`config.mk`:
```
export PLATFORM = ihp-sg13g2
export DESIGN_NAME = fun_sched
export DESIGN_NICKNAME = d
export VERILOG_FILES = /design/src/rtl/fun_sched_pkg.sv /design/src/rtl/fun_sched_rr_arbiter.sv /design/src/rtl/fun_sched.sv
export SDC_FILE = /design/constraint.sdc
export NUM_CORES = 1
export LEC_CHECK = 0
export BUFFER_PORTS_ARGS = -buffer_cell sg13g2_buf_4
export CAP_MARGIN = 5
export CORE_ASPECT_RATIO = 2
export CORE_MARGIN = 24
export CORE_UTILIZATION = 35
export CTS_CLUSTER_DIAMETER = 60
export DETAILED_ROUTE_END_ITERATION = 10
export SETUP_SLACK_MARGIN = 0.5
export SYNTH_ARGS = -nofsm -noshare
export SYNTH_HDL_FRONTEND = slang
export SYNTH_SLANG_ARGS = --single-unit
export TNS_END_PERCENT = 50
```
`constraint.sdc`:
```
create_clock -name clk -period 2.4 [get_ports clk]
set_input_delay 0.36 -clock clk [delete_from_list [all_inputs] [get_ports clk]]
set_output_delay 0.36 -clock clk [all_outputs]
set_load 0.01 [all_outputs]
```
`src/rtl/fun_sched_pkg.sv`:
```
// Shared widths, FSM state encoding and default watchdog limit for the fun scheduler.
package fun_sched_pkg;

    localparam int unsigned A_W = 8;
    localparam int unsigned R_W = 11;
    localparam int unsigned TIMEOUT_CYC_DEF = 2000;

    typedef enum logic [2:0] {
        StIdle,
        StIssue,
        StArm,
        StRun,
        StDone
    } state_e;

endpackage

```
`src/rtl/fun_sched_rr_arbiter.sv`:
```
// Combinational round-robin pick: first set request searching upward from ptr_i+1 (mod N).
module fun_sched_rr_arbiter #(
    parameter int unsigned N    = 4,
    parameter int unsigned IdxW = $clog2(N)
) (
    input  logic [N-1:0]    req_i,
    input  logic [IdxW-1:0] ptr_i,
    output logic            valid_o,
    output logic [N-1:0]    gnt_o,
    output logic [IdxW-1:0] idx_o
);

    logic [IdxW-1:0] cand;

    always_comb begin
        valid_o = 1'b0;
        gnt_o   = '0;
        idx_o   = '0;
        cand    = '0;
        // The pointer itself is visited last, so the just-served requester has lowest priority.
        for (int unsigned i = 1; i <= N; i++) begin
            cand = IdxW'((32'(ptr_i) + i) % N);
            if (!valid_o && req_i[cand]) begin
                valid_o     = 1'b1;
                gnt_o[cand] = 1'b1;
                idx_o       = cand;
            end
        end
    end

endmodule

```
`src/rtl/fun_sched.sv`:
```
// Round-robin scheduler sharing one fun unit (a * cbrt(b)) among N requesters.
// Optional watchdog on the RUN wait is enabled by defining FUN_SCHED_TIMEOUT_EN.
module fun_sched
    import fun_sched_pkg::*;
#(
    parameter int unsigned N           = 4,
    parameter int unsigned TIMEOUT_CYC = TIMEOUT_CYC_DEF
) (
    input  logic           clk,
    input  logic           rst,
    input  logic [N-1:0]   req_i,
    input  logic [A_W*N-1:0] a_i,
    input  logic [A_W*N-1:0] b_i,
    output logic [N-1:0]   gnt_o,
    output logic [N-1:0]   done_o,
    output logic [R_W-1:0] result_o,
    output logic           err_o,
    output logic           busy_o,
    output logic           fun_start,
    output logic [A_W-1:0] fun_a,
    output logic [A_W-1:0] fun_b,
    input  logic           fun_busy,
    input  logic [R_W-1:0] fun_result
);

    localparam int unsigned IdxW = $clog2(N);

    state_e          state_q, state_d;
    logic [IdxW-1:0] ptr_q, ptr_d;
    logic [IdxW-1:0] own_q, own_d;
    logic [N-1:0]    gnt_q, gnt_d;
    logic [N-1:0]    done_q, done_d;
    logic            start_q, start_d;
    logic [R_W-1:0]  res_q, res_d;
    logic [A_W-1:0]  a_q, a_d;
    logic [A_W-1:0]  b_q, b_d;

    logic            arb_valid;
    logic [N-1:0]    arb_gnt;
    logic [IdxW-1:0] arb_idx;
    logic [A_W-1:0]  a_sel, b_sel;
    logic            run_expired;
    logic            tmo_q;

    fun_sched_rr_arbiter #(
        .N    (N),
        .IdxW (IdxW)
    ) u_rr_arbiter (
        .req_i   (req_i),
        .ptr_i   (ptr_q),
        .valid_o (arb_valid),
        .gnt_o   (arb_gnt),
        .idx_o   (arb_idx)
    );

    always_comb begin
        a_sel = '0;
        b_sel = '0;
        for (int unsigned k = 0; k < N; k++) begin
            if (arb_gnt[k]) begin
                a_sel = a_i[k*A_W +: A_W];
                b_sel = b_i[k*A_W +: A_W];
            end
        end
    end

    always_comb begin
        state_d = state_q;
        ptr_d   = ptr_q;
        own_d   = own_q;
        a_d     = a_q;
        b_d     = b_q;
        res_d   = res_q;
        gnt_d   = '0;
        done_d  = '0;
        start_d = 1'b0;
        unique case (state_q)
            StIdle: begin
                if (arb_valid) begin
                    gnt_d   = arb_gnt;
                    a_d     = a_sel;
                    b_d     = b_sel;
                    own_d   = arb_idx;
                    ptr_d   = arb_idx;
                    state_d = StIssue;
                end
            end
            StIssue: begin
                start_d = 1'b1;
                state_d = StArm;
            end
            // Guard cycle: fun has not yet had a chance to raise busy.
            StArm: state_d = StRun;
            StRun: begin
                if (!fun_busy || run_expired) begin
                    state_d = StDone;
                end
            end
            StDone: begin
                res_d         = tmo_q ? '0 : fun_result;
                done_d[own_q] = 1'b1;
                state_d       = StIdle;
            end
            default: state_d = StIdle;
        endcase
    end

    always_ff @(posedge clk or negedge rst) begin
        if (!rst) begin
            state_q <= StIdle;
            ptr_q   <= IdxW'(N - 1);
            own_q   <= '0;
            gnt_q   <= '0;
            done_q  <= '0;
            start_q <= 1'b0;
            res_q   <= '0;
            a_q     <= '0;
            b_q     <= '0;
        end else begin
            state_q <= state_d;
            ptr_q   <= ptr_d;
            own_q   <= own_d;
            gnt_q   <= gnt_d;
            done_q  <= done_d;
            start_q <= start_d;
            res_q   <= res_d;
            a_q     <= a_d;
            b_q     <= b_d;
        end
    end

`ifdef FUN_SCHED_TIMEOUT_EN
    logic [31:0] cnt_q, cnt_d;
    logic        tmo_d;
    logic        err_q, err_d;

    assign run_expired = (cnt_q >= TIMEOUT_CYC);

    always_comb begin
        cnt_d = cnt_q;
        tmo_d = tmo_q;
        err_d = (state_q == StDone) && tmo_q;
        if (state_q == StIssue) begin
            cnt_d = '0;
            tmo_d = 1'b0;
        end else if (state_q == StArm) begin
            cnt_d = cnt_q + 32'd1;
        end else if (state_q == StRun) begin
            cnt_d = cnt_q + 32'd1;
            if (fun_busy && run_expired) begin
                tmo_d = 1'b1;
            end
        end
    end

    always_ff @(posedge clk or negedge rst) begin
        if (!rst) begin
            cnt_q <= '0;
            tmo_q <= 1'b0;
            err_q <= 1'b0;
        end else begin
            cnt_q <= cnt_d;
            tmo_q <= tmo_d;
            err_q <= err_d;
        end
    end

    assign err_o = err_q;
`else
    assign run_expired = 1'b0;
    assign tmo_q       = 1'b0;
    assign err_o       = 1'b0;
`endif

    assign gnt_o     = gnt_q;
    assign done_o    = done_q;
    assign result_o  = res_q;
    assign busy_o    = (state_q != StIdle);
    assign fun_start = start_q;
    assign fun_a     = a_q;
    assign fun_b     = b_q;

endmodule

```
==> results of run 1 <==
## stage by stage
stage	hold slack, ns	power (mW)	setup WS, ns	instances	utilization (%)
4_1_cts	0.2943	2.977	0.9336	336	54.06
5_1_grt	0.3137	3.116	0.8064	336	54.06
2_1_floorplan	0.2616	2.045	1.333	192	-
3_5_place_dp	0.2855	2.507	0.9116	322	51.79
6_report	0.2881	2.944	0.9418	336	54.06
3_3_place_gp	0.2811	2.497	0.9576	322	51.79
## worst max-delay path: cells and delay by family, from the launching register on
kind            cells  cell delay (ns)
compound gates      3             0.26
simple gates        2             0.32
buf+inv             3             0.54
flops               1             0.21
## cell usage in the layout (no fill, tap or decap), types with 3 or more instances in the layout
cell             instances
sg13g2_nor2b_1           5
sg13g2_a221oi_1         18
sg13g2_nor3_1            9
sg13g2_nor2_2            4
sg13g2_a21o_1            4
sg13g2_mux2_1           12
sg13g2_buf_8             9
sg13g2_a21oi_2           3
sg13g2_a22oi_1          33
sg13g2_buf_1            23
sg13g2_dfrbpq_1         43
sg13g2_a21oi_1           5
sg13g2_o21ai_1           7
sg13g2_inv_1            28
sg13g2_nand2_1           5
sg13g2_buf_4           118
## cells by family after synthesis
family          synth area share, %
flops                         55.57
compound gates                21.70
buf+inv                       9.525
mux                           5.744
simple gates                  7.275
other cells                  0.1915
## flip-flops by register name, indices dropped and copies added, names as in the netlist, 2 cells and up
name / flops
done_o: 4
fun_a: 8
fun_b: 8
gnt_o: 4
own_q: 2
ptr_q: 2
result_o: 11
state_q: 3
## layer usage
| metal | track usage, % | vias up | part of all wire, % |
|---|---|---|---|
| Metal4 | 0 | 0 | 1.6 |
| Metal3 | 8.288 | 40 | 38 |
| Metal1 | - | 1031 | - |
| Metal5 | 0 | - | 0 |
| Metal2 | 17.78 | 852 | 60 |
## power by group through the flow
| stage | combinational [mW] | sequential [mW] | clock, mW |
|---|---|---|---|
| finish | 0.985 | 1.50 | 0.462 |
| global route | 1.08 | 1.53 | 0.507 |
| CTS | 0.999 | 1.50 | 0.473 |
| detailed placement | 0.998 | 1.51 | 0 |
| global placement | 0.990 | 1.51 | 0 |
| floorplan | 0.514 | 1.53 | 0 |
## final cells by class
class                      count  share of cell area [%]
clock buffer                   9                   3.723
clock inverter                 5                  0.4773
inverter                      24                   2.514
multi-input combinational    112                   23.10
sequential                    43                   36.94
tie                            1                  0.1273
timing repair buffer         142                   33.12
## how the worst max path moves through the flow
| stage | startpoint | end | slack, ns | depth (start not counted) |
|---|---|---|---|---|
| 3_5_place_dp | req_i[3] | fun_a[1]$_DFFE_PN0P_ | 0.91 | 8 |
| 2_1_floorplan | req_i[2] | fun_a[0]$_DFFE_PN0P_ | 1.33 | 6 |
| 4_1_cts | ptr_q[0]$_DFFE_PN1P_ | fun_a[0]$_DFFE_PN0P_ | 0.93 | 8 |
| 6_report | ptr_q[0]$_DFFE_PN1P_ | fun_a[0]$_DFFE_PN0P_ | 0.94 | 8 |
| 5_1_grt | ptr_q[0]$_DFFE_PN1P_ | fun_a[6]$_DFFE_PN0P_ | 0.81 | 8 |
| 3_3_place_gp | req_i[1] | fun_a[3]$_DFFE_PN0P_ | 0.96 | 8 |
==> Implementation_results.wiki, run 1 <==
{| class="wikitable"
! Metric !! Value
|-
| Final setup violation count || 0
|-
| Leading cell types by count after synthesis || sg13g2_dfrbpq_1, sg13g2_a22oi_1, sg13g2_inv_1
|-
| Largest net degree at the start of global routing || 9
|-
| Master of the slowest instance on the critical path || sg13g2_dfrbpq_1
|-
| DP Wirelength || roughly 9000 um
|-
| Die footprint || around 0.024 mm^2
|-
| Outcome || finished clean
|-
| Worst setup EP type || flop
|-
| Final non-filler cell area || ~0.0057 mm^2
|-
| Root Buffer || sg13g2_buf_8
|-
| Reg2reg path depth || 8
|-
| First drt pass iteration count || 4
|-
| Core region area || 0.01055 mm^2
|-
| Slew Limit Fails || 0
|-
| Reg2Reg Capture Point || fun_a[0]$_DFFE_PN0P_
|-
| Vertical extent of the die || 195.2 um
|-
| Pwr per Cell Area || 516.3 mW/mm^2
|-
| Worst hold-check path type || reg -> reg
|-
| Tap cells || 0
|-
| Pins over their fanout limit || 0
|-
| Remaining global-route overflow || 0
|-
| Max-cap violations || 0
|-
| Placement Cell Area || roughly 0.0055 mm^2
|-
| Violation count after the first detailed-route iteration || between 150 and 200
|-
| Number of standard cells after synthesis || about 190
|-
| Cell mode on critical path || sg13g2_buf_1
|-
| Top fanout value on the critical path || 8
|-
| Psw || 0.7436 mW
|-
| Number of top-level pins || between 100 and 150
|-
| Fraction of power spent switching nets || between 20% and 30%
|-
| Global routing usage summed across all routing layers || around 6.3%
|-
| Peak per-stage delay on the critical path || 0.21 ns
|-
| Maximum buffer depth of the clock tree || 2
|-
| Top cell type by total area after synthesis || sg13g2_dfrbpq_1
|-
| Predominant post-synthesis flop cell || sg13g2_dfrbpq_1
|-
| Logic gate share of total power || between 30% and 40%
|-
| Final WL || around 10000 um
|-
| Period minus WS final || 1.458 ns
|-
| Worst hold path endpoint || done_o[2]$_DFF_PN0_
|-
| Metal4 wire len || 165 um
|-
| Pin slew with the least headroom to its limit || 0.2285 ns
|-
| Launch instance of the worst register-to-register path || ptr_q[0]$_DFFE_PN1P_
|-
| CTS H-tree lvls || 3
|-
| Cts hold-fix bufs || 0
|-
| Clock skew || 0.003592 ns
|-
| Nature of the critical path startpoint || flop
|-
| Worst slew margin || between 90% and 100%
|-
| LEAKAGE || between 300 and 400 nW
|-
| Fraction of synthesized cell area taken by the top area cell type || approximately 56%
|-
| Multi-input combinational cell area || 0.001317 mm^2
|-
| Count of different cell masters after synthesis || 25
|-
| Antenna diode count || 0
|-
| Latest clock arrival within the worst-skew pair || 0.17 ns
|-
| Total clock buffers created by CTS || 9
|-
| Synth Cell Area || ~0.0038 mm^2
|-
| Setup repair after global routing missed its margin || no
|-
| Die width || about 120 um
|-
| Post-route antenna net violation count || 0
|-
| Global-route wire length before repair || 15780 um
|-
| Number of antenna violations at the first check in global routing || 0
|-
| Clk slew on worst S/H paths || roughly 0.03 ns
|-
| IR Drop Worst-Case VDD || ~0.0047 V
|-
| # fillers || 622
|-
| Fraction of final layout cells sized beyond drive strength 1 || 41.07%
|-
| Register area share after synthesis || a little under three fifths
|-
| Count of vias placed by the detailed router || about 1900
|-
| Worst Min Path Start || own_q[0]$_DFFE_PN0P_
|-
| Warnings, synthesis || 1
|-
| Number of remaining DRC errors || 0
|-
| Ordered cell list for the critical path || buf_1 > nor2b_2 > a221oi_1 > nor2_2 > buf_1 > buf_1 > a22oi_1 > a22oi_1
|-
| Metal3 wire length || ~4000 um
|-
| Number of I/O port buffers || roughly 120
|-
| Floorplan row count || 38
|-
| Clock tree from TritonCTS || built
|-
| Clock Sink Count || 43
|-
| Number of global-route vias before repair || 2090
|-
| Maximum clock frequency || a little under 0.7 GHz
|-
| Final Hold Violating Endpoints || 0
|-
| Register area || 0.002107 mm^2
|-
| Synthesis-to-finish area growth || 50.38%
|-
| Leading post-synthesis cells by cell area || sg13g2_dfrbpq_1, sg13g2_a22oi_1, sg13g2_a221oi_1, sg13g2_mux2_1, sg13g2_inv_1
|-
| CTS-repair resized insts || 0
|-
| Setup fix buffers added after clock tree synthesis || 0
|-
| Sequential power share || around half
|-
| Detail-routed via count per cell || 5.723
|-
| Clock share of power || about 16%
|-
| Internal power || 2.200 mW
|-
| Routed length on Metal2 || about 6300 um
|-
| Cell depth of the worst min-delay path || 1
|-
| Post-synthesis register bit count || 43
|-
| Initial core utilization || between 30% and 40%
|-
| Arrival time worst endpoint || approximately 1.5 ns
|-
| Minimum setup slack among reg-to-reg paths || 0.94 ns
|-
| Setup TNS || 0 ns
|-
| Syn avg cell area || 19.75 um^2
|-
| Critical Setup Path Class || reg -> reg
|-
| Number of nets produced by synthesis || roughly 270
|-
| Final weighted congestion of routability-driven global placement || 0.5653
|-
| Crit path required time || about 2.4 ns
|-
| Cell with the most instances after synthesis || sg13g2_dfrbpq_1
|-
| Net count of the finished layout || 415
|-
| Post-DR wirelength/cell || roughly 31 um
|-
| Final period utilization || 60.76%
|}
(Power assumes the default switching activity.)
==> run 2: changes to the inputs <==
==> constraint.sdc (replaced) <==
create_clock -name clk -period 1.4 [get_ports clk]
set_input_delay 0.21 -clock clk [delete_from_list [all_inputs] [get_ports clk]]
set_output_delay 0.21 -clock clk [all_outputs]
set_load 0.01 [all_outputs]
==> run 2 against run 1 <==
Utilization rose by 2.8 points. Final cell count is 5.7% higher. Design area is 5.2% higher. Sequential cell count unchanged. Via count rose by 7.5%. First-iteration DRC count decreased by 32%. Global-route usage rose by 0.57 points. Sequential power rose by 73%. Sequential share of layout area decreased by 1.7 points. Setup slack worse by 0.59 ns. Critical endpoint is now fun_b[2]$_DFFE_PN0P_. Largest cell class is now buffers. Highest routed layer unchanged.
==> Implementation_results.wiki, run 2 (same netlist as run 1, synthesis figures left out) <==
{| class="wikitable"
! Metric !! Value
|-
| Final period utilization || approximately three quarters
|-
| Period minus WS final || ~1.1 ns
|-
| Nature of the critical path startpoint || flop
|-
| Setup repair after global routing missed its margin || yes
|-
| Master of the slowest instance on the critical path || sg13g2_dfrbpq_2
|-
| Floorplan row count || 38
|-
| LEAKAGE || around 330 nW
|-
| Number of global-route vias before repair || around 2200
|-
| Clock skew || around 0.0027 ns
|-
| Ordered cell list for the critical path || buf_8 > nor2b_2 > o21ai_1 > nor2_2 > buf_2 > a22oi_1 > a22oi_1
|-
| Worst setup EP type || flop
|-
| Final weighted congestion of routability-driven global placement || around 0.55
|-
| Worst slew margin || around nine tenths
|-
| Post-route antenna net violation count || 0
|-
| Overall power || ~5.4 mW
|-
| Cell mode on critical path || sg13g2_a22oi_1
|-
| Die footprint || about 0.024 mm^2
|-
| Global-route wire length before repair || 17060 um
|-
| Latest clock arrival within the worst-skew pair || between 0.15 and 0.2 ns
|-
| Flip-flop count of the largest register, all copies and words added || 11
|-
| Core region area || 0.01055 mm^2
|-
| Number of top-level pins || 120
|-
| Metal3 wire length || between 4000 and 5000 um
|-
| Count of vias placed by the detailed router || between 2000 and 2500
|-
| Pin slew with the least headroom to its limit || 0.2507 ns
|-
| Clk slew on worst S/H paths || ~0.03 ns
|-
| Detail-routed via count per cell || about 6
|-
| End-of-flow core utilization || between 50% and 60%
|-
| Largest net degree at the start of global routing || 9
|-
| Critical path buffer and inverter count || 2
|-
| CTS H-tree lvls || 3
|-
| Top fanout value on the critical path || 5
|-
| Fraction of final layout cells sized beyond drive strength 1 || a little under half
|-
| Cts hold-fix bufs || 0
|-
| Metal4 wire len || roughly 420 um
|-
| IR Drop Worst-Case VDD || between 0.009 and 0.01 V
|-
| Setup TNS || 0 ns
|-
| Peak per-stage delay on the critical path || around 0.23 ns
|-
| Maximum clock frequency || around 0.95 GHz
|-
| Commonest cells after routing, fill and taps aside || sg13g2_buf_4, sg13g2_dfrbpq_1, sg13g2_a22oi_1
|-
| Final Hold Violating Endpoints || 0
|-
| Final WL || around 12000 um
|-
| Violation count after the first detailed-route iteration || between 100 and 150
|-
| Routed length on Metal2 || around 7000 um
|-
| Net count of the finished layout || about 430
|-
| Global routing usage summed across all routing layers || under 10%
|-
| Worst hold-check path type || in -> reg
|-
| Max-cap violations || 0
|-
| Synthesis-to-finish area growth || 58.18%
|-
| Pwr per Cell Area || between 800 and 900 mW/mm^2
|-
| Clock tree from TritonCTS || built
|-
| Number of remaining DRC errors || 0
|-
| Tap cells || 0
|-
| Post-DR wirelength/cell || 32.64 um
|-
| Die width || 121.6 um
|-
| Root Buffer || sg13g2_buf_8
|-
| Number of I/O port buffers || ~120
|-
| Maximum buffer depth of the clock tree || 2
|-
| Remaining global-route overflow || 0
|-
| Total clock buffers created by CTS || 9
|-
| Crit path required time || 1.44 ns
|-
| Pins over their fanout limit || 0
|-
| Cell family with the largest share of critical-path delay || compound AO/OA/AOI/OAI gates
|-
| Vertical extent of the die || just under 200 um
|-
| Slack of the critical path || roughly 0.35 ns
|-
| Final setup violation count || 0
|-
| Slew Limit Fails || 0
|-
| First drt pass iteration count || 4
|-
| Placement Cell Area || about 0.0055 mm^2
|-
| Number of antenna violations at the first check in global routing || 0
|-
| DP Wirelength || 9564 um
|-
| Final non-filler cell area || 0.005998 mm^2
|-
| Commonest non-fill, non-tap cell in the layout || sg13g2_buf_4
|-
| Outcome || finished clean
|-
| Worst setup timing slack at the placement stage || about 0.16 ns
|-
| Antenna diode count || 0
|-
| Initial core utilization || 35.95%
|-
| Critical Setup Path Class || reg -> reg
|-
| Arrival time worst endpoint || about 1.1 ns
|-
| Clock Sink Count || between 40 and 50
|}
==> run 2: changes by cell type in the layout (fill, tap and decap cells not counted), sizes merged <==
cell  before  now
buf      151  170
==> run 2: what timing repair did <==
item                                    4_1_cts  5_1_grt
pin swaps                                    25        9
endpoints found under the setup margin       34       36
gates resized for setup                      17        9
setup buffers                                 9        6
==> run 2: routing by layer <==
metal	vias to the layer above	GRT usage (%)	part of all wire (%)
Metal3	53	8.877	37
Metal4	0	0.1724	3.6
Metal5	-	0	0
Metal1	1070	-	-
Metal2	945	19.41	59
==> run 2: final cells by class <==
type                       instances  area [um^2]
fill                             595         4551
timing repair buffer             159         2150
sequential                        43         2116
multi-input combinational        112         1328
clock buffer                      11        226.8
inverter                          24        143.3
clock inverter                     5        27.22
tie                                1        7.258
==> run 2: power breakdown <==
group          switching, mW  internal [mW]
clock network          0.325          0.499
registers              0.205           2.39
logic                  0.854           1.10
total                   1.38           3.99
==> run 2: worst paths after layout <==
kind | from | to | slack (ns) | depth (start not counted)
hold / removal | fun_busy | state_q[2]$_DFFE_PN0P_ | 0.18 | 2
max in group asynchronous | rst | result_o[9]$_DFFE_PN0P_ | 0.83 | 2
setup / recovery | ptr_q[1]$_DFFE_PN1P_ | fun_b[2]$_DFFE_PN0P_ | 0.35 | 7
hold reg to reg | state_q[2]$_DFFE_PN0P_ | state_q[0]$_DFFE_PN0P_ | 0.28 | 1
min in group asynchronous | rst | fun_b[6]$_DFFE_PN0P_ | 0.25 | 1
setup reg to reg | ptr_q[1]$_DFFE_PN1P_ | fun_b[2]$_DFFE_PN0P_ | 0.35 | 7
==> run 2: through the flow <==
stage	cells	hold slack, ns
finish	355	0.1764
global route	355	0.1750
CTS	349	0.1670
detailed placement	324	0.2851
global placement	324	0.2769
floorplan	192	0.2616
==> run 3: changes to the inputs <==
--- a/config.mk
+++ b/config.mk
@@ -5,6 +5,7 @@
 export SDC_FILE = /design/constraint.sdc
 export NUM_CORES = 1
 export LEC_CHECK = 0
+export ABC_AREA = 1
 export BUFFER_PORTS_ARGS = -buffer_cell sg13g2_buf_4
 export CAP_MARGIN = 5
 export CORE_ASPECT_RATIO = 2
==> constraint.sdc (replaced) <==
create_clock -name clk -period 0.9 [get_ports clk]
set_input_delay 0.135 -clock clk [delete_from_list [all_inputs] [get_ports clk]]
set_output_delay 0.135 -clock clk [all_outputs]
set_load 0.01 [all_outputs]
==> run 3 against run 2 <==
The run now ends with setup timing unresolved. Synthesized cell count rose by 54%. Clock skew rose by 0.0010 ns. Sequential share of layout area fell by 9.4 points. Combinational power rose to 4.3 times the previous value. Power rose to 2.6 times the previous value. Register-to-register slack got worse by 0.88 ns. Area after synthesis rose by 26%. Largest cell class unchanged.
==> Implementation_results.wiki, run 3 <==
{| class="wikitable"
! Metric !! Value
|-
| Clock skew || approximately 0.0037 ns
|-
| Number of global-route vias before repair || between 2000 and 3000
|-
| Final setup violation count || 28
|-
| Max-cap violations || 0
|-
| Syn avg cell area || around 16 um^2
|-
| Period minus WS final || 1.432 ns
|-
| First drt pass iteration count || 4
|-
| Violations in the final reports || setup timing
|-
| Critical Path Source || ptr_q[0]$_DFFE_PN1P_
|-
| Fraction of final layout cells sized beyond drive strength 1 || about 58%
|-
| Slack of the critical path || -0.5323 ns
|-
| Detail-routed via count per cell || ~5.0
|-
| Vertical extent of the die || around 210 um
|-
| Count of vias placed by the detailed router || 2723
|-
| Final WL || 14210 um
|-
| Nature of the critical path startpoint || flop
|-
| Warnings, synthesis || 1
|-
| Register area share after synthesis || 44.09%
|-
| Maximum buffer depth of the clock tree || 2
|-
| Tap cells || 0
|-
| Net count of the finished layout || around 620
|-
| Total clock buffers created by CTS || 9
|-
| Maximum clock frequency || about 0.70 GHz
|-
| Top cell type by total area after synthesis || sg13g2_dfrbpq_1
|-
| Synthesis-to-finish area growth || 75.16%
|-
| Worst slew margin || about 92%
|-
| Post-DR wirelength/cell || between 20 and 30 um
|-
| Slew Limit Fails || 0
|-
| Critical Setup Path Class || reg -> reg
|-
| Commonest cells after routing, fill and taps aside || sg13g2_buf_4, sg13g2_buf_1, sg13g2_buf_8
|-
| Post-synthesis register bit count || 43
|-
| Final weighted congestion of routability-driven global placement || about 0.54
|-
| Cell with the most instances after synthesis || sg13g2_nand2_1
|-
| Post-route antenna net violation count || 0
|-
| Remaining global-route overflow || 0
|-
| Setup repair after global routing missed its margin || yes
|-
| Latest clock arrival within the worst-skew pair || around 0.17 ns
|-
| DP Wirelength || ~11000 um
|-
| Die footprint || between 0.02 and 0.03 mm^2
|-
| Overall power || roughly 14 mW
|-
| End-of-flow core utilization || 62.36%
|-
| Setup TNS || -12.42 ns
|-
| Violation count after the first detailed-route iteration || roughly 140
|-
| Flip-flop count of the largest register, all copies and words added || 11
|-
| Global-route wire length before repair || between 20000 and 25000 um
|-
| Largest net degree at the start of global routing || 9
|-
| Placement Cell Area || 0.006946 mm^2
|-
| Worst hold-check path type || in -> reg
|-
| Post-route worst hold slack || around 0.15 ns
|-
| Final non-filler cell area || between 0.008 and 0.009 mm^2
|-
| Global routing usage summed across all routing layers || between 6 and 7%
|-
| Core region area || 0.01342 mm^2
|-
| Die width || 130.6 um
|-
| Number of standard cells after synthesis || between 200 and 300
|-
| Number of remaining DRC errors || 0
|-
| Count of different cell masters after synthesis || 27
|-
| Floorplan row count || between 40 and 50
|-
| Clk slew on worst S/H paths || around 0.03 ns
|-
| Outcome || finished with violations
|-
| Fraction of synthesized cell area taken by the top area cell type || between 40 and 50%
|-
| Pwr per Cell Area || roughly 1700 mW/mm^2
|-
| Multi-input combinational cell area || between 0.002 and 0.0025 mm^2
|-
| Leading post-synthesis cells by cell area || sg13g2_dfrbpq_1, sg13g2_nor2b_2, sg13g2_nand2_1, sg13g2_nand3_1, sg13g2_a21oi_2
|-
| Pins over their fanout limit || 0
|-
| Worst Min Path Start || fun_result[3]
|-
| # fillers || 695
|-
| Crit path required time || 0.96 ns
|-
| Pin slew with the least headroom to its limit || ~0.2 ns
|-
| Worst setup EP type || flop
|-
| Final period utilization || 159.1%
|-
| CTS H-tree lvls || 3
|-
| Antenna diode count || 0
|-
| Commonest non-fill, non-tap cell in the layout || sg13g2_buf_4
|-
| Top fanout value on the critical path || 8
|-
| Clock tree from TritonCTS || built
|-
| Launch instance of the worst register-to-register path || ptr_q[0]$_DFFE_PN1P_
|-
| Initial core utilization || 35.60%
|-
| Synth Cell Area || about 0.0048 mm^2
|-
| Cts hold-fix bufs || 0
|-
| Number of nets produced by synthesis || 377
|-
| Arrival time worst endpoint || around 1.5 ns
|-
| Number of antenna violations at the first check in global routing || 0
|-
| IR Drop Worst-Case VDD || between 0.02 and 0.025 V
|-
| Register area || roughly 0.0022 mm^2
|-
| Leading cell types by count after synthesis || sg13g2_nand2_1, sg13g2_dfrbpq_1, sg13g2_nor2b_2
|-
| LEAKAGE || just over 400 nW
|-
| Clock Sink Count || 43
|-
| Number of I/O port buffers || between 100 and 150
|-
| Predominant post-synthesis flop cell || sg13g2_dfrbpq_1
|-
| Root Buffer || sg13g2_buf_8
|-
| Number of top-level pins || 120
|-
| Final Hold Violating Endpoints || 0
|}
run 3: worst paths after layout:
check                                          end  slack (ns)  cells after the start
setup reg to reg              fun_a[6]$_DFFE_PN0P_       -0.53                     15
hold reg to reg                done_o[1]$_DFF_PN0_        0.30                      1
hold / removal             result_o[3]$_DFFE_PN0P_        0.15                      2
setup / recovery              fun_a[6]$_DFFE_PN0P_       -0.53                     15
min in group asynchronous  result_o[7]$_DFFE_PN0P_        0.19                      1
max in group asynchronous     ptr_q[1]$_DFFE_PN1P_        0.50                      2
run 3: what timing repair did:
item	CTS	global route
setup buffers	39	17
endpoints found under the setup margin	101	98
pin swaps	26	23
gates resized for setup	104	33
hold endpoints to repair	0	0
run 3: final cells by class:
cell class | count | area share [%]
Multi-Input combinational cell | 221 | 28.36
Clock inverter | 5 | 0.3252
Inverter | 14 | 1.258
Sequential cell | 43 | 25.89
Clock buffer | 11 | 2.710
Tie cell | 1 | 0.08673
Timing Repair Buffer | 246 | 41.37
run 3: critical path, cell delays in order (launching register included):
cell and delay (ns):
sg13g2_dfrbpq_2 0.20, sg13g2_buf_8 0.09, sg13g2_nand3_1 0.06, sg13g2_buf_1 0.08, sg13g2_buf_1 0.06, sg13g2_buf_1 0.06
sg13g2_buf_1 0.06, sg13g2_buf_1 0.06, sg13g2_nor2b_1 0.09, sg13g2_nand3_1 0.09, sg13g2_buf_4 0.12, sg13g2_buf_8 0.08
sg13g2_nand2_2 0.03, sg13g2_nand3_1 0.11, sg13g2_nor2b_2 0.07, sg13g2_nor2b_2 0.03
run 3: cells by family after synthesis:
logic type | Yosys count | share of synthesized area, %
buffers and inverters | 30 | 8.583
multiplexers | 11 | 4.178
other | 1 | 0.1519
AO/OA/AOI/OAI | 23 | 6.381
flip-flops | 43 | 44.09
AND/OR/NAND/NOR | 187 | 36.61
run 3: layer usage:
layer / up-vias / GRT usage [%] / wire, um
Metal4: 0 / 0.4512 / 456
Metal1: 1469 / - / -
Metal2: 1190 / 20.09 / 8697
Metal3: 64 / 8.779 / 5055
Metal5: - / 0 / 0
run 3: where the power goes:
group	total [mW]	switching [mW]	internal, mW
clock	1.30	0.523	0.776
combinational	8.35	3.20	5.16
sequential	4.42	0.467	3.95
run 3: through the flow:
| stage | worst slack, ns | cells |
|---|---|---|
| after CTS | -0.4676 | 524 |
| final | -0.5323 | 541 |
| after floorplan | -0.3156 | 295 |
| after global placement | -0.5340 | 469 |
| after global routing | -0.6452 | 541 |
| after detailed placement | -0.5315 | 469 |
